This run uses the ASAP7 PDK with modified .lib files. The gates' delay, capacitance and power values were changed, so the results differ from those of the original ASAP7. The other PDK files (.lef, .gds, wire RC) are unchanged.

### config.mk
export PLATFORM = asap7
export DESIGN_NAME = link_tx_scheduler_flat
export DESIGN_NICKNAME = d
export VERILOG_FILES = /design/src/rtl/link_tx_scheduler_if.sv /design/src/rtl/link_tx_scheduler.sv /design/src/flat_wrapper.sv
export SDC_FILE = /design/constraint.sdc
export NUM_CORES = 1
export LEC_CHECK = 0
export ABC_AREA = 1
export BUFFER_PORTS_ARGS = -buffer_cell BUFx4_ASAP7_75t_R
export CORE_UTILIZATION = 44
export CORNER = WC
export DETAILED_ROUTE_END_ITERATION = 6
export GPL_TIMING_DRIVEN = 0
export PLACE_DENSITY = 0.71
export SYNTH_ARGS = -nofsm -noshare
export SYNTH_HDL_FRONTEND = slang
export SYNTH_SLANG_ARGS = --single-unit
export WC_NLDM_LIB_FILES = /design/modified/asap7sc7p5t_AO_RVT_SS_nldm_211120.lib /design/modified/asap7sc7p5t_INVBUF_RVT_SS_nldm_220122.lib /design/modified/asap7sc7p5t_OA_RVT_SS_nldm_211120.lib /design/modified/asap7sc7p5t_SIMPLE_RVT_SS_nldm_211120.lib /design/modified/asap7sc7p5t_SEQ_RVT_SS_nldm_220123.lib
### constraint.sdc
# times in ps, capacitances in fF
create_clock -name clk -period 290 [get_ports clk]
set_input_delay 43.5 -clock clk [delete_from_list [all_inputs] [get_ports clk]]
set_output_delay 43.5 -clock clk [all_outputs]
set_load 10 [all_outputs]
### src/rtl/link_tx_scheduler_if.sv
// link_tx_scheduler_if
//   Groups the link-side signals of the transmit scheduler.
//   slave  : the scheduler (consumes requests/completions, drives launches).
//   master : the surrounding logic (game logic, serial senders, receiver).
//   Data side     : send_data_req, data_send_done, ack_received,
//                   received_seqNum_h -> data_send_start, data_seqNum,
//                   data_req_done, retry_cnt, link_fail.
//   Handshake side: send_ready_ACK, ack_seqNum, send_game_lost,
//                   hnd_send_done -> hnd_send_start, hnd_pid, hnd_seqNum.
//   Control       : game_active, init_seqNum.
interface link_tx_scheduler_if;
  logic       game_active;
  logic       init_seqNum;
  logic       send_data_req;
  logic       data_send_done;
  logic       ack_received;
  logic       received_seqNum_h;
  logic       send_ready_ACK;
  logic       ack_seqNum;
  logic       send_game_lost;
  logic       hnd_send_done;
  logic       data_send_start;
  logic       data_seqNum;
  logic       data_req_done;
  logic       hnd_send_start;
  logic       hnd_pid;
  logic       hnd_seqNum;
  logic [3:0] retry_cnt;
  logic       link_fail;

  modport slave (
    input  game_active, init_seqNum, send_data_req, data_send_done,
           ack_received, received_seqNum_h, send_ready_ACK, ack_seqNum,
           send_game_lost, hnd_send_done,
    output data_send_start, data_seqNum, data_req_done, hnd_send_start,
           hnd_pid, hnd_seqNum, retry_cnt, link_fail
  );

  modport master (
    output game_active, init_seqNum, send_data_req, data_send_done,
           ack_received, received_seqNum_h, send_ready_ACK, ack_seqNum,
           send_game_lost, hnd_send_done,
    input  data_send_start, data_seqNum, data_req_done, hnd_send_start,
           hnd_pid, hnd_seqNum, retry_cnt, link_fail
  );
endinterface

### src/rtl/link_tx_scheduler.sv
// link_tx_scheduler
//   Schedules outgoing packets on a serial game link. A stop-and-wait data
//   FSM sends one frame at a time with an alternating sequence bit and
//   retransmits on ACK timeout, giving up after MAX_RETRIES retransmits.
//   An independent handshake FSM sends ACK and GAME_LOST packets, with
//   GAME_LOST taking priority when both are pending.
// Ports:
//   clk   : sole clock.
//   rst_l : asynchronous reset, active high (1 = reset).
//   lnk   : link_tx_scheduler_if.slave, all request/launch/status signals.
// Parameters:
//   TIMEOUT_CYCLES : cycles spent waiting for an ACK before retransmitting.
//   MAX_RETRIES    : retransmits allowed before link_fail (at most 15).
module link_tx_scheduler #(
  parameter int TIMEOUT_CYCLES = 200,
  parameter int MAX_RETRIES    = 7
) (
  input logic                clk,
  input logic                rst_l,
  link_tx_scheduler_if.slave lnk
);

  localparam int TIMER_W = (TIMEOUT_CYCLES > 1) ? $clog2(TIMEOUT_CYCLES) : 1;
  localparam logic [TIMER_W-1:0] TIMER_LAST = TIMER_W'(TIMEOUT_CYCLES - 1);
  localparam logic [3:0]         RETRY_MAX  = 4'(MAX_RETRIES);

  typedef enum logic [1:0] {D_IDLE, D_BUSY, D_WAIT_ACK, D_FAIL} d_state_t;
  typedef enum logic       {H_IDLE, H_BUSY} h_state_t;

  d_state_t           d_state_q, d_state_d;
  h_state_t           h_state_q, h_state_d;
  logic               tx_seq_q, tx_seq_d;
  logic [TIMER_W-1:0] timer_q, timer_d;
  logic [3:0]         retry_cnt_q, retry_cnt_d;
  logic               link_fail_q, link_fail_d;
  logic               data_send_start_q, data_send_start_d;
  logic               data_seq_num_q, data_seq_num_d;
  logic               data_req_done_q, data_req_done_d;
  logic               pend_ack_q, pend_ack_d;
  logic               pend_lost_q, pend_lost_d;
  logic               hnd_send_start_q, hnd_send_start_d;
  logic               hnd_pid_q, hnd_pid_d;
  logic               hnd_seq_num_q, hnd_seq_num_d;

  logic valid_ack;
  logic timeout;

  // The peer acknowledges a frame by returning the sequence bit it expects
  // next, i.e. the inverse of the bit we sent.
  assign valid_ack = lnk.ack_received && (lnk.received_seqNum_h != tx_seq_q);
  assign timeout   = (timer_q == TIMER_LAST);

  // Data FSM next state
  always_comb begin
    d_state_d         = d_state_q;
    tx_seq_d          = tx_seq_q;
    timer_d           = timer_q;
    retry_cnt_d       = retry_cnt_q;
    link_fail_d       = link_fail_q;
    data_send_start_d = 1'b0;
    data_req_done_d   = 1'b0;
    data_seq_num_d    = data_seq_num_q;

    if (!lnk.game_active) begin
      d_state_d   = D_IDLE;
      tx_seq_d    = lnk.init_seqNum;
      timer_d     = '0;
      retry_cnt_d = '0;
      link_fail_d = 1'b0;
    end else begin
      case (d_state_q)
        D_IDLE: begin
          if (lnk.send_data_req) begin
            data_send_start_d = 1'b1;
            data_seq_num_d    = tx_seq_q;
            d_state_d         = D_BUSY;
          end
        end
        D_BUSY: begin
          if (lnk.data_send_done) begin
            timer_d   = '0;
            d_state_d = D_WAIT_ACK;
          end
        end
        D_WAIT_ACK: begin
          // A valid ACK wins over a timeout landing on the same cycle.
          if (valid_ack) begin
            tx_seq_d        = ~tx_seq_q;
            retry_cnt_d     = '0;
            data_req_done_d = 1'b1;
            d_state_d       = D_IDLE;
          end else if (timeout) begin
            if (retry_cnt_q < RETRY_MAX) begin
              // Retransmit: data_seq_num_q still holds tx_seq_q.
              retry_cnt_d       = retry_cnt_q + 4'd1;
              data_send_start_d = 1'b1;
              d_state_d         = D_BUSY;
            end else begin
              link_fail_d = 1'b1;
              d_state_d   = D_FAIL;
            end
          end else begin
            timer_d = timer_q + TIMER_W'(1);
          end
        end
        D_FAIL: begin
          // Only a flush (game_active low) gets out of here.
        end
        default: d_state_d = D_IDLE;
      endcase
    end
  end

  // Handshake FSM next state
  always_comb begin
    h_state_d        = h_state_q;
    hnd_send_start_d = 1'b0;
    hnd_pid_d        = hnd_pid_q;
    hnd_seq_num_d    = hnd_seq_num_q;
    // Requests merge into the pending flags; a request arriving on the
    // cycle its flag is consumed re-sets it via the OR below.
    pend_ack_d       = pend_ack_q | lnk.send_ready_ACK;
    pend_lost_d      = pend_lost_q | lnk.send_game_lost;

    if (!lnk.game_active) begin
      h_state_d   = H_IDLE;
      pend_ack_d  = 1'b0;
      pend_lost_d = 1'b0;
    end else begin
      case (h_state_q)
        H_IDLE: begin
          if (pend_lost_q) begin
            hnd_send_start_d = 1'b1;
            hnd_pid_d        = 1'b0;
            pend_lost_d      = lnk.send_game_lost;
            h_state_d        = H_BUSY;
          end else if (pend_ack_q) begin
            hnd_send_start_d = 1'b1;
            hnd_pid_d        = 1'b1;
            hnd_seq_num_d    = lnk.ack_seqNum;
            pend_ack_d       = lnk.send_ready_ACK;
            h_state_d        = H_BUSY;
          end
        end
        H_BUSY: begin
          if (lnk.hnd_send_done) h_state_d = H_IDLE;
        end
        default: h_state_d = H_IDLE;
      endcase
    end
  end

  always_ff @(posedge clk or posedge rst_l) begin
    if (rst_l) begin
      d_state_q         <= D_IDLE;
      h_state_q         <= H_IDLE;
      tx_seq_q          <= 1'b0;
      timer_q           <= '0;
      retry_cnt_q       <= '0;
      link_fail_q       <= 1'b0;
      data_send_start_q <= 1'b0;
      data_seq_num_q    <= 1'b0;
      data_req_done_q   <= 1'b0;
      pend_ack_q        <= 1'b0;
      pend_lost_q       <= 1'b0;
      hnd_send_start_q  <= 1'b0;
      hnd_pid_q         <= 1'b0;
      hnd_seq_num_q     <= 1'b0;
    end else begin
      d_state_q         <= d_state_d;
      h_state_q         <= h_state_d;
      tx_seq_q          <= tx_seq_d;
      timer_q           <= timer_d;
      retry_cnt_q       <= retry_cnt_d;
      link_fail_q       <= link_fail_d;
      data_send_start_q <= data_send_start_d;
      data_seq_num_q    <= data_seq_num_d;
      data_req_done_q   <= data_req_done_d;
      pend_ack_q        <= pend_ack_d;
      pend_lost_q       <= pend_lost_d;
      hnd_send_start_q  <= hnd_send_start_d;
      hnd_pid_q         <= hnd_pid_d;
      hnd_seq_num_q     <= hnd_seq_num_d;
    end
  end

  assign lnk.data_send_start = data_send_start_q;
  assign lnk.data_seqNum     = data_seq_num_q;
  assign lnk.data_req_done   = data_req_done_q;
  assign lnk.hnd_send_start  = hnd_send_start_q;
  assign lnk.hnd_pid         = hnd_pid_q;
  assign lnk.hnd_seqNum      = hnd_seq_num_q;
  assign lnk.retry_cnt       = retry_cnt_q;
  assign lnk.link_fail       = link_fail_q;

endmodule

### src/flat_wrapper.sv
// flat-port wrapper written by rule: the top's interface ports become plain ports
module link_tx_scheduler_flat 
#(
  parameter int TIMEOUT_CYCLES = 200,
  parameter int MAX_RETRIES    = 7
)
  (clk, rst_l, lnk_game_active, lnk_init_seqNum, lnk_send_data_req, lnk_data_send_done, lnk_ack_received, lnk_received_seqNum_h, lnk_send_ready_ACK, lnk_ack_seqNum, lnk_send_game_lost, lnk_hnd_send_done, lnk_data_send_start, lnk_data_seqNum, lnk_data_req_done, lnk_hnd_send_start, lnk_hnd_pid, lnk_hnd_seqNum, lnk_retry_cnt, lnk_link_fail);
  link_tx_scheduler_if lnk_i ();
  input logic clk;
  input logic rst_l;
  input wire logic [$bits(lnk_i.game_active)-1:0] lnk_game_active;
  input wire logic [$bits(lnk_i.init_seqNum)-1:0] lnk_init_seqNum;
  input wire logic [$bits(lnk_i.send_data_req)-1:0] lnk_send_data_req;
  input wire logic [$bits(lnk_i.data_send_done)-1:0] lnk_data_send_done;
  input wire logic [$bits(lnk_i.ack_received)-1:0] lnk_ack_received;
  input wire logic [$bits(lnk_i.received_seqNum_h)-1:0] lnk_received_seqNum_h;
  input wire logic [$bits(lnk_i.send_ready_ACK)-1:0] lnk_send_ready_ACK;
  input wire logic [$bits(lnk_i.ack_seqNum)-1:0] lnk_ack_seqNum;
  input wire logic [$bits(lnk_i.send_game_lost)-1:0] lnk_send_game_lost;
  input wire logic [$bits(lnk_i.hnd_send_done)-1:0] lnk_hnd_send_done;
  output wire logic [$bits(lnk_i.data_send_start)-1:0] lnk_data_send_start;
  output wire logic [$bits(lnk_i.data_seqNum)-1:0] lnk_data_seqNum;
  output wire logic [$bits(lnk_i.data_req_done)-1:0] lnk_data_req_done;
  output wire logic [$bits(lnk_i.hnd_send_start)-1:0] lnk_hnd_send_start;
  output wire logic [$bits(lnk_i.hnd_pid)-1:0] lnk_hnd_pid;
  output wire logic [$bits(lnk_i.hnd_seqNum)-1:0] lnk_hnd_seqNum;
  output wire logic [$bits(lnk_i.retry_cnt)-1:0] lnk_retry_cnt;
  output wire logic [$bits(lnk_i.link_fail)-1:0] lnk_link_fail;
  assign lnk_i.game_active = lnk_game_active;
  assign lnk_i.init_seqNum = lnk_init_seqNum;
  assign lnk_i.send_data_req = lnk_send_data_req;
  assign lnk_i.data_send_done = lnk_data_send_done;
  assign lnk_i.ack_received = lnk_ack_received;
  assign lnk_i.received_seqNum_h = lnk_received_seqNum_h;
  assign lnk_i.send_ready_ACK = lnk_send_ready_ACK;
  assign lnk_i.ack_seqNum = lnk_ack_seqNum;
  assign lnk_i.send_game_lost = lnk_send_game_lost;
  assign lnk_i.hnd_send_done = lnk_hnd_send_done;
  assign lnk_data_send_start = lnk_i.data_send_start;
  assign lnk_data_seqNum = lnk_i.data_seqNum;
  assign lnk_data_req_done = lnk_i.data_req_done;
  assign lnk_hnd_send_start = lnk_i.hnd_send_start;
  assign lnk_hnd_pid = lnk_i.hnd_pid;
  assign lnk_hnd_seqNum = lnk_i.hnd_seqNum;
  assign lnk_retry_cnt = lnk_i.retry_cnt;
  assign lnk_link_fail = lnk_i.link_fail;
  link_tx_scheduler #(.TIMEOUT_CYCLES(TIMEOUT_CYCLES), .MAX_RETRIES(MAX_RETRIES)) u_core (.clk(clk), .rst_l(rst_l), .lnk(lnk_i));
endmodule
### asap7_excerpts/config.mk
# Excerpt of asap7/config.mk
# The design's config.mk overrides what is set with ?=.
export DONT_USE_CELLS          = *x1p*_ASAP7* *xp*_ASAP7*
export DONT_USE_CELLS          += SDF* ICG*
export IO_PLACER_H             ?= M4
export IO_PLACER_V             ?= M5
export PLACE_DENSITY ?= 0.60
export MIN_ROUTING_LAYER       ?= M2
export MIN_CLK_ROUTING_LAYER   ?= M4
export MAX_ROUTING_LAYER       ?= M7
### asap7_excerpts/tech.lef
# Excerpt of asap7/lef/asap7_tech_1x_201209.lef
LAYER M2
  TYPE ROUTING ;
  DIRECTION HORIZONTAL ;
  WIDTH 0.018 ;
  PITCH 0.045 0.036 ;
END M2
LAYER M3
  TYPE ROUTING ;
  DIRECTION VERTICAL ;
  PITCH 0.036 ;
  WIDTH 0.018 ;
END M3
LAYER M4
  TYPE ROUTING ;
  DIRECTION HORIZONTAL ;
  PITCH 0.048 ;
  WIDTH 0.024 ;
END M4
LAYER M5
  TYPE ROUTING ;
  DIRECTION VERTICAL ;
  PITCH 0.048 ;
  WIDTH 0.024 ;
END M5
LAYER M6
  TYPE ROUTING ;
  DIRECTION HORIZONTAL ;
  PITCH 0.064 ;
  WIDTH 0.032 ;
END M6
LAYER M7
  TYPE ROUTING ;
  DIRECTION VERTICAL ;
  PITCH 0.064 ;
  WIDTH 0.032 ;
  TYPE ROUTING ;
  DIRECTION VERTICAL ;
END M7
# Excerpt of asap7/lef/asap7sc7p5t_28_R_1x_220121a.lef
SITE asap7sc7p5t
  CLASS CORE ;
  SIZE 0.054 BY 0.270 ;
END asap7sc7p5t
### asap7_excerpts/setRC.tcl
# Excerpt of asap7/setRC.tcl
# Resistance in kohm and capacitance in fF, per um of wire. Final timing uses extracted values instead.
set_layer_rc -layer M2 -resistance 4.62311E-02 -capacitance 1.84542E-01
set_layer_rc -layer M3 -resistance 3.63251E-02 -capacitance 1.53955E-01
set_layer_rc -layer M4 -resistance 2.03083E-02 -capacitance 1.89434E-01
set_layer_rc -layer M5 -resistance 1.93005E-02 -capacitance 1.71593E-01
set_layer_rc -layer M6 -resistance 1.18619E-02 -capacitance 1.76146E-01
set_layer_rc -layer M7 -resistance 1.25311E-02 -capacitance 1.47030E-01
set_wire_rc -signal -resistance 3.23151E-02 -capacitance 1.73323E-01
set_wire_rc -clock -resistance 5.13971E-02 -capacitance 1.44549E-01
### asap7_excerpts/modified/cells.lib
/* modified .lib: these are not the original PDK's values */
/* Excerpt of the modified library that the flow read. It holds, for a selection of cell families,
   the type with the most total area after synthesis. Some cells of the worst setup path after
   layout are included. Delay tables are given for some arcs of that path, cut to the rows and
   columns near its slews and loads. Where several tables fit an arc's edges, the slowest sets its
   delay; tables that set no delay on this path are left out. The other tables are samples, cut to
   their first index points. Units and nominal conditions, the same in each file, are given once.
   Everything else is left out. */
/* /design/modified/asap7sc7p5t_AO_RVT_SS_nldm_211120.lib (modified) */
library (asap7sc7p5t_AO_RVT_SS_nldm_211120) {
  delay_model : table_lookup;
  capacitive_load_unit (1,ff);
  leakage_power_unit : "1pW";
  time_unit : "1ps";
  voltage_unit : "1V";
  nom_voltage : 0.63;
  lu_table_template (delay_template_7x7_x1) {
    variable_1 : input_net_transition;
    variable_2 : total_output_net_capacitance;
  }
  power_lut_template (power_template_7x7_x1) {
    variable_1 : input_transition_time;
    variable_2 : total_output_net_capacitance;
  }
  cell (AOI21x1_ASAP7_75t_R) {
    area : 0.11664;
    leakage_power () {
      value : 2875.94;
    }
    pin (Y) {
      direction : output;
      function : "(!A1 * !B) + (!A2 * !B)";
      timing () {
        related_pin : "A1";
        timing_sense : negative_unate;
        timing_type : combinational;
        cell_fall (delay_template_7x7_x1) {
          index_1 ("20, 40");
          index_2 ("0.72, 1.44, 2.88");
          values ( \
            "10.2257, 12.3446, 16.3331", \
            "13.4454, 16.2255, 20.8658" \
          );
        }
      }
      timing () {
        related_pin : "A2";
        timing_sense : negative_unate;
        timing_type : combinational;
        cell_fall (delay_template_7x7_x1) {
          index_1 ("20, 40, 80");
          index_2 ("1.44, 2.88, 5.76");
          values ( \
            "11.5409, 15.6234, 23.7008", \
            "14.4262, 18.9779, 27.1079", \
            "18.8337, 24.3023, 33.653" \
          );
        }
      }
      timing () {
        related_pin : "B";
        timing_sense : negative_unate;
        timing_type : combinational;
        when : "(A1 * !A2)";
        cell_rise (delay_template_7x7_x1) {
          index_1 ("5, 10");
          index_2 ("2.88, 5.76");
          values ( \
            "18.6255, 30.3431", \
            "19.6166, 31.3021" \
          );
        }
      }
      internal_power () {
        related_pin : "B";
        when : "(!A1 * !A2)";
        rise_power (power_template_7x7_x1) {
          index_1 ("5, 10");
          index_2 ("0.36, 0.72, 1.44");
          values ( \
            "0.180587, 0.182798, 0.184949", \
            "0.177475, 0.178647, 0.181691" \
          );
        }
      }
    }
    pin (A1) {
      direction : input;
      capacitance : 0.854443;
    }
    pin (A2) {
      direction : input;
      capacitance : 0.734842;
    }
    pin (B) {
      direction : input;
      capacitance : 0.88507;
    }
  }
}
/* /design/modified/asap7sc7p5t_INVBUF_RVT_SS_nldm_220122.lib (modified) */
library (asap7sc7p5t_INVBUF_RVT_SS_nldm_211120) {
  lu_table_template (delay_template_7x7_x1) {
    variable_1 : input_net_transition;
    variable_2 : total_output_net_capacitance;
  }
  cell (BUFx6f_ASAP7_75t_R) {
    area : 0.1458;
    leakage_power () {
      value : 11258.8;
    }
    pin (Y) {
      direction : output;
      function : "A";
      timing () {
        related_pin : "A";
        timing_sense : positive_unate;
        timing_type : combinational;
        cell_rise (delay_template_7x7_x1) {
          index_1 ("5, 10");
          index_2 ("2.88, 5.76");
          values ( \
            "14.5788, 17.2681", \
            "15.9291, 18.6643" \
          );
        }
      }
    }
    pin (A) {
      direction : input;
      capacitance : 1.01851;
    }
  }
  cell (INVx1_ASAP7_75t_R) {
    area : 0.04374;
    leakage_power () {
      value : 898.091;
    }
    pin (Y) {
      direction : output;
      function : "!A";
    }
    pin (A) {
      direction : input;
      capacitance : 0.671369;
    }
  }
  cell (INVx2_ASAP7_75t_R) {
    area : 0.05832;
    pin (Y) {
      direction : output;
      function : "!A";
      timing () {
        related_pin : "A";
        timing_sense : negative_unate;
        timing_type : combinational;
        cell_rise (delay_template_7x7_x1) {
          index_1 ("10, 20, 40, 80");
          index_2 ("1.44, 2.88, 5.76");
          values ( \
            "5.8, 8.32132, 13.2421", \
            "7.6479, 10.276, 15.1944", \
            "10.125, 13.8027, 19.1672", \
            "13.3758, 18.4709, 26.0247" \
          );
        }
      }
    }
    pin (A) {
      direction : input;
      capacitance : 1.28686;
    }
  }
}
/* /design/modified/asap7sc7p5t_OA_RVT_SS_nldm_211120.lib (modified) */
library (asap7sc7p5t_OA_RVT_SS_nldm_211120) {
  lu_table_template (delay_template_7x7_x1) {
    variable_1 : input_net_transition;
    variable_2 : total_output_net_capacitance;
  }
  cell (OAI21x1_ASAP7_75t_R) {
    area : 0.11664;
    leakage_power () {
      value : 1832.84;
    }
    pin (Y) {
      direction : output;
      function : "(!A1 * !A2) + (!B)";
      timing () {
        related_pin : "A1";
        timing_sense : negative_unate;
        timing_type : combinational;
        cell_rise (delay_template_7x7_x1) {
          index_1 ("5, 10, 20");
          index_2 ("0.72, 1.44, 2.88");
          values ( \
            "10.8807, 14.2476, 20.8779", \
            "11.8965, 15.2474, 21.9254", \
            "14.0748, 17.4342, 24.1244" \
          );
        }
      }
    }
    pin (A1) {
      direction : input;
      capacitance : 0.997393;
    }
    pin (A2) {
      direction : input;
      capacitance : 0.848136;
    }
    pin (B) {
      direction : input;
      capacitance : 1.13253;
    }
  }
}
/* /design/modified/asap7sc7p5t_SIMPLE_RVT_SS_nldm_211120.lib (modified) */
library (asap7sc7p5t_SIMPLE_RVT_SS_nldm_211120) {
  lu_table_template (delay_template_7x7_x1) {
    variable_1 : input_net_transition;
    variable_2 : total_output_net_capacitance;
  }
  power_lut_template (power_template_7x7_x1) {
    variable_1 : input_transition_time;
    variable_2 : total_output_net_capacitance;
  }
  cell (AND2x2_ASAP7_75t_R) {
    area : 0.08748;
    leakage_power () {
      value : 3297.35;
    }
    pin (Y) {
      direction : output;
      function : "(A * B)";
      timing () {
        related_pin : "A";
        timing_sense : positive_unate;
        timing_type : combinational;
        cell_fall (delay_template_7x7_x1) {
          index_1 ("20, 40");
          index_2 ("1.44, 2.88");
          values ( \
            "18.1498, 20.6207", \
            "22.0019, 24.4635" \
          );
        }
      }
    }
    pin (A) {
      direction : input;
      capacitance : 0.447496;
    }
    pin (B) {
      direction : input;
      capacitance : 0.490388;
    }
  }
  cell (AND2x4_ASAP7_75t_R) {
    area : 0.1458;
    pin (Y) {
      direction : output;
      function : "(A * B)";
      timing () {
        related_pin : "B";
        timing_sense : positive_unate;
        timing_type : combinational;
        cell_rise (delay_template_7x7_x1) {
          index_1 ("40, 80");
          index_2 ("5.76, 11.52");
          values ( \
            "22.5999, 27.7789", \
            "27.261, 32.5324" \
          );
        }
      }
    }
    pin (A) {
      direction : input;
      capacitance : 0.952813;
    }
    pin (B) {
      direction : input;
      capacitance : 0.914873;
    }
  }
  cell (NAND2x1_ASAP7_75t_R) {
    area : 0.08748;
    leakage_power () {
      value : 958.706;
    }
    pin (Y) {
      direction : output;
      function : "(!A) + (!B)";
      timing () {
        related_pin : "A";
        timing_sense : negative_unate;
        timing_type : combinational;
        cell_rise (delay_template_7x7_x1) {
          index_1 ("5, 10");
          index_2 ("0.72, 1.44, 2.88");
          values ( \
            "8.90676, 11.731, 17.2604", \
            "9.8851, 12.7336, 18.2859" \
          );
        }
      }
      internal_power () {
        related_pin : "B";
        rise_power (power_template_7x7_x1) {
          index_1 ("5, 10");
          index_2 ("0.72, 1.44, 2.88");
          values ( \
            "0.108384, 0.111774, 0.11424", \
            "0.103932, 0.108177, 0.111117" \
          );
        }
      }
    }
    pin (A) {
      direction : input;
      capacitance : 0.971144;
    }
    pin (B) {
      direction : input;
      capacitance : 0.970666;
    }
  }
  cell (NOR2x1_ASAP7_75t_R) {
    area : 0.08748;
    leakage_power () {
      value : 2258.73;
    }
    pin (Y) {
      direction : output;
      function : "(!A * !B)";
      timing () {
        related_pin : "A";
        timing_sense : negative_unate;
        timing_type : combinational;
        cell_rise (delay_template_7x7_x1) {
          index_1 ("5, 10, 20");
          index_2 ("0.72, 1.44");
          values ( \
            "9.06405, 12.0866", \
            "10.1249, 13.1699", \
            "11.9614, 15.0292" \
          );
        }
      }
    }
    pin (A) {
      direction : input;
      capacitance : 0.921401;
    }
    pin (B) {
      direction : input;
      capacitance : 0.936541;
    }
  }
  cell (OR3x1_ASAP7_75t_R) {
    area : 0.08748;
    leakage_power () {
      value : 1790.59;
    }
    pin (Y) {
      direction : output;
      function : "(A) + (B) + (C)";
      timing () {
        related_pin : "A";
        timing_sense : positive_unate;
        timing_type : combinational;
        cell_rise (delay_template_7x7_x1) {
          index_1 ("5, 10");
          index_2 ("0.72, 1.44");
          values ( \
            "15.2081, 19.0609", \
            "16.5868, 20.4586" \
          );
        }
      }
    }
    pin (A) {
      direction : input;
      capacitance : 0.455819;
    }
    pin (B) {
      direction : input;
      capacitance : 0.424049;
    }
    pin (C) {
      direction : input;
      capacitance : 0.424482;
    }
  }
  cell (TIEHIx1_ASAP7_75t_R) {
    area : 0.04374;
    leakage_power () {
      value : 1.61378;
    }
    pin (H) {
      direction : output;
      function : "1";
    }
  }
  cell (XOR2x2_ASAP7_75t_R) {
    area : 0.16038;
    leakage_power () {
      value : 6253.91;
    }
    pin (Y) {
      direction : output;
      function : "(A * !B) + (!A * B)";
      timing () {
        related_pin : "A";
        timing_sense : positive_unate;
        timing_type : combinational;
        when : "!B";
        cell_rise (delay_template_7x7_x1) {
          index_1 ("5, 10, 20");
          index_2 ("1.44, 2.88, 5.76");
          values ( \
            "27.5371, 32.6269, 41.3966", \
            "28.7513, 33.8303, 42.5938", \
            "30.843, 35.9218, 44.6712" \
          );
        }
      }
    }
    pin (A) {
      direction : input;
      capacitance : 0.686277;
    }
    pin (B) {
      direction : input;
      capacitance : 0.729936;
    }
  }
}
/* /design/modified/asap7sc7p5t_SEQ_RVT_SS_nldm_220123.lib (modified) */
library (asap7sc7p5t_SEQ_RVT_SS_nldm_220123) {
  lu_table_template (delay_template_7x7) {
    variable_1 : input_net_transition;
    variable_2 : total_output_net_capacitance;
  }
  power_lut_template (passive_power_template_7x1) {
    variable_1 : input_transition_time;
  }
  cell (DFFASRHQNx1_ASAP7_75t_R) {
    area : 0.37908;
    leakage_power () {
      value : 3844.21;
    }
    pin (QN) {
      direction : output;
      function : "IQN";
      timing () {
        related_pin : "CLK";
        timing_sense : non_unate;
        timing_type : rising_edge;
        cell_fall (delay_template_7x7) {
          index_1 ("40, 80, 160");
          index_2 ("2.88, 5.76, 11.52");
          values ( \
            "79.116, 93.077, 115.325", \
            "86.632, 100.607, 122.858", \
            "97.2808, 111.258, 133.523" \
          );
        }
      }
    }
    pin (CLK) {
      direction : input;
      capacitance : 0.416623;
      internal_power () {
        when : "(!D * !RESETN * !SETN * !QN)";
        rise_power (passive_power_template_7x1) {
          index_1 ("5, 10, 20");
          values ( \
            "0.210145, 0.208589, 0.206124" \
          );
        }
      }
    }
    pin (D) {
      direction : input;
      capacitance : 0.506699;
    }
    pin (RESETN) {
      direction : input;
      capacitance : 0.675864;
    }
    pin (SETN) {
      direction : input;
      capacitance : 0.985354;
    }
    ff (IQN,IQNN) {
      clear : "!SETN";
      clocked_on : "CLK";
      next_state : "!D";
      preset : "!RESETN";
    }
  }
}
(results with the modified .lib)
## Use of the excerpt's cells after synthesis

Instances and area:

| library cell | number | total area (um2) |
|---|---|---|
| DFFASRHQNx1 | 25 | 9.477 |
| AOI21x1 | 21 | 2.449 |
| NAND2x1 | 21 | 1.837 |
| INVx1 | 32 | 1.400 |
| NOR2x1 | 12 | 1.050 |
| AND2x2 | 10 | 0.875 |
| XOR2x2 | 5 | 0.802 |
| OAI21x1 | 5 | 0.583 |
| AND2x4 | 3 | 0.437 |
| INVx2 | 6 | 0.350 |
| BUFx6f | 2 | 0.292 |
| OR3x1 | 1 | 0.087 |
| TIEHIx1 | 1 | 0.044 |
| types not in the excerpt (12) | 39 | 4.520 |
| all cells | 183 | 24.203 |

## Cell delays on the worst setup path of the routed design

Extracted parasitics: loads include the wires, and delays are computed at the effective capacitance, not at the whole load.

| launch | value |
|---|---|
| path type | register -> register |
| clock arrival at the launching flip-flop | 51.6 ps |

Arc by arc:

| library cell | timing arc | transitions | wire delay to the input (ps) | input slew (ps) | output load (fF) | arc delay (ps) |
|---|---|---|---|---|---|---|
| DFFASRHQNx1 | CLK -> QN | rise -> fall | 0.0 | 47.0 | 5.03 | 90.7 |
| INVx2 | A -> Y | fall -> rise | 0.3 | 57.0 | 3.64 | 17.3 |
| AOI21x1 | A2 -> Y | rise -> fall | 0.2 | 21.7 | 3.85 | 18.5 |
| AND2x2 | A -> Y | fall -> fall | 0.3 | 31.7 | 0.94 | 19.5 |
| AOI21x1 | B -> Y | fall -> rise | 0.0 | 6.8 | 4.68 | 26.1 |
| AND2x4 | B -> Y | rise -> rise | 0.3 | 50.0 | 9.59 | 27.0 |
| AOI21x1 | A1 -> Y | rise -> fall | 0.3 | 22.7 | 1.39 | 12.7 |
| INVx2 | A -> Y | fall -> rise | 0.1 | 14.5 | 0.57 | 5.1 |

| end of the path | value |
|---|---|
| arrival | 270.1 ps |
| data required time | 325.1 ps |
| setup slack | 55.0 ps |

(results with the modified .lib)
==> results.sh <==
export IMPL_yosysWarningCount=1
export IMPL_fin_skew_ps=5.76
export IMPL_holdBufCountCts=0
export IMPL_wl_m3_um=166
export IMPL_cts_root_buf="BUFx2"
export IMPL_synth_simple_area_share=0.301
export IMPL_cpMostUsedCell="AOI21x1"
export IMPL_m4_length_um=19
export IMPL_core_um2=53.5
export IMPL_crit_path_end_kind="register"
export IMPL_port_buffers=22
export IMPL_cts_setup_buffers=0
export IMPL_arrival_ps=270
export IMPL_clockBufferDepth=2
export IMPL_critPathBufInv=2
export IMPL_hold_worst_slack_ps=14.1
export IMPL_grt_pass1_wl_um=612
export IMPL_p_seq_frac=0.368
export IMPL_setup_viol=0
export IMPL_cts_sinks=25
export IMPL_leakage_nw=435
export IMPL_dpl_hpwl_um=289
export IMPL_tightest_slew_ps=176
export IMPL_syn_to_final_growth_pct=21.3
export IMPL_routed_wl_um=362
export IMPL_clk_pin_slew_worst_paths_ps=47
export IMPL_drtAntennaViolNets=0
export IMPL_drc_errors=0
export IMPL_die_area_um2=88.7
export IMPL_cpPeakStageDelay_ps=91
export IMPL_p_switching_mw=0.126
export IMPL_hold_class="input pin to register"
export IMPL_grt_pass1_vias=1455
export IMPL_power_density_nw_per_um2=8470
export IMPL_cp_startpoint="u_core.d_state_q[1]"
export IMPL_yosysTopAreaCell="DFFASRHQNx1"
export IMPL_io_pins=23
export IMPL_wl_per_cell_um=1.26
export IMPL_final_common_cell="INVx1"
export IMPL_m2Wirelength_um=155
export IMPL_yosysTopAreaCellShare=0.392
export IMPL_place_area_um2=29.1
export IMPL_grt_use_total=0.0540
export IMPL_nFillCells=306
export IMPL_hold_start="lnk_game_active"
export IMPL_synth_cell_type_count=25
export IMPL_synth_seq_cells=25
export IMPL_critPathLaunchType="register"
export IMPL_crit_slowest_cell="DFFASRHQNx1"
export IMPL_hold_viol_final=0
export IMPL_die_h_um=9.42
export IMPL_synth_fa_ha_area_frac=0
export IMPL_register_area_um2=9.48
export IMPL_p_sw_frac=0.506
export IMPL_ctsResizeCount=0
export IMPL_synth_comb_area_leader="simple AND/OR/NAND/NOR gates"
export IMPL_drv_cap=0
export IMPL_critPathTopFamily="flip-flops"
export IMPL_layout_common_cells="32 x INVx1, 25 x DFFASRHQNx1, 25 x TIEHIx1"
export IMPL_slew_headroom=0.451
export IMPL_layout_min_cycle_time_ps=235
export IMPL_place_congestion=0.493
export IMPL_fin_area_um2=29.3
export IMPL_synth_compound_area_frac=0.181
export IMPL_synth_area_leaders="DFFASRHQNx1 39%, AOI21x1 10%, NAND2x1 7.6%, INVx1 5.8%, NAND3x1 4.6%"
export IMPL_yosysSeqAreaShare=0.392
export IMPL_tritoncts="built"
export IMPL_numCtsBuffers=3
export IMPL_die_x_um=9.42
export IMPL_drt_initial_drc_count=8
export IMPL_netlist_instances=183
export IMPL_finalCritPeriodShare=0.810
export IMPL_synth_xor_area_frac=0.0331
export IMPL_crit_chain="INVx2, AOI21x1, AND2x2, AOI21x1, AND2x4, AOI21x1, INVx2"
export IMPL_clockPowerShare=0.124
export IMPL_worstPathMaxFanout=7
export IMPL_outcome="complete, no violations"
export IMPL_path_class="register to register"
export IMPL_peakVddDrop_mv=2.07
export IMPL_p_comb_frac=0.508
export IMPL_synth_area_um2=24.2
export IMPL_rows=27
export IMPL_dr_pass1_iters=3
export IMPL_rr_startpoint="u_core.d_state_q[1]"
export IMPL_finalNetCount=246
export IMPL_required_ps=325
export IMPL_worst_skew_pair_late_latency_ps=52
export IMPL_routed_via_density=5.35
export IMPL_fmax_mhz=4260
export IMPL_setup_tns_ps=0
export IMPL_p_int_mw=0.122
export IMPL_gr_total_overflow=0
export IMPL_grt_max_degree=26
export IMPL_cts_max_level=1
export IMPL_diodes=0
export IMPL_multi_input_area_um2=12.5
export IMPL_rsz0062_at_grt="no"
export IMPL_final_layout_size_suffix_gt1_frac=0.292
export IMPL_drv_slew=0
export IMPL_start_util=0.452
export IMPL_vias=1536
export IMPL_syn_area_per_cell_um2=0.132
==> power by group through the flow <==
stage	clock (mW)	sequential [mW]	combinational [mW]
final	0.0308	0.0915	0.126
after global routing	0.0335	0.0927	0.133
after CTS	0.0313	0.0917	0.127
after detailed placement	0	0.0936	0.127
after global placement	0	0.0932	0.126
after floorplan	0	0.0921	0.106
==> Yosys cell counts (all sizes together) <==
library cell / n
AND2: 13
AND3: 8
AO21: 9
AO22: 1
AOI21: 21
BUF: 4
DFFASRHQN: 25
INV: 38
NAND2: 27
NAND3: 7
NOR2: 14
OA21: 3
OA211: 1
OAI21: 5
OR3: 1
TIEHI: 1
XOR2: 5
==> sequential cells by signal, summed over array words and instances, names as in the netlist <==
signal and count:
u_core.d_state_q 2, u_core.h_state_q 1, u_core.lnk.data_req_done 1, u_core.lnk.data_send_start 1
u_core.lnk.data_seqNum 1, u_core.lnk.hnd_pid 1, u_core.lnk.hnd_send_start 1, u_core.lnk.hnd_seqNum 1
u_core.lnk.link_fail 1, u_core.lnk.retry_cnt 4, u_core.pend_ack_q 1, u_core.pend_lost_q 1
u_core.timer_q 8, u_core.tx_seq_q 1
==> cells by family (layout without fill, tap and decap cells) <==
| logic type | after synthesis | after routing |
|---|---|---|
| AND/OR/NAND/NOR | 70 | 70 |
| other | 1 | 25 |
| buffers and inverters | 42 | 68 |
| flip-flops | 25 | 25 |
| AO/OA/AOI/OAI | 40 | 40 |
| XOR/XNOR | 5 | 5 |
==> worst paths after layout <==
path	to	slack (ps)	cells past startpoint
max in group asynchronous	u_core.lnk.link_fail	214	2
min in group asynchronous	u_core.lnk.data_seqNum	42	2
worst max register to register	u_core.timer_q[6]	55	7
worst max-delay path	u_core.timer_q[6]	55	7
worst min register to register	u_core.lnk.link_fail	53	1
worst min-delay path	u_core.lnk.link_fail	14	3
==> worst register-to-register path, stage delays in order, from the launching register on <==
cell and delay, ps:
DFFASRHQNx1 91, INVx2 18, AOI21x1 19, AND2x2 20
AOI21x1 26, AND2x4 27, AOI21x1 13, INVx2 5
==> through the flow <==
stage               instances  utilization  setup slack [ps]  power (mW)
global route              287        0.548              44.6       0.259
CTS                       287        0.548              54.6       0.250
finish                    287        0.548              55.0       0.249
floorplan                 207            -              75.6       0.198
global placement          283        0.543              63.7       0.220
detailed placement        283        0.543              61.7       0.221
==> routing by layer <==
layer | global-route usage | part of all wire | up-vias
M5 | 0.0253 | 0.058 | 0
M1 | - | - | 638
M2 | 0.125 | 0.43 | 826
M7 | 0 | 0 | -
M4 | 0.0144 | 0.052 | 22
M3 | 0.0995 | 0.46 | 50
M6 | 0 | 0 | 0
==> final cells by class <==
| type | count | area share |
|---|---|---|
| Sequential cell | 25 | 0.323 |
| Clock buffer | 3 | 0.00745 |
| Buffer | 4 | 0.0154 |
| Multi-Input combinational cell | 115 | 0.425 |
| Tap cell | 54 | 0.0537 |
| Clock inverter | 1 | 0.00199 |
| Timing Repair Buffer | 22 | 0.0765 |
| Tie cell | 25 | 0.0373 |
| Inverter | 38 | 0.0596 |
(Power assumes the default switching activity.)
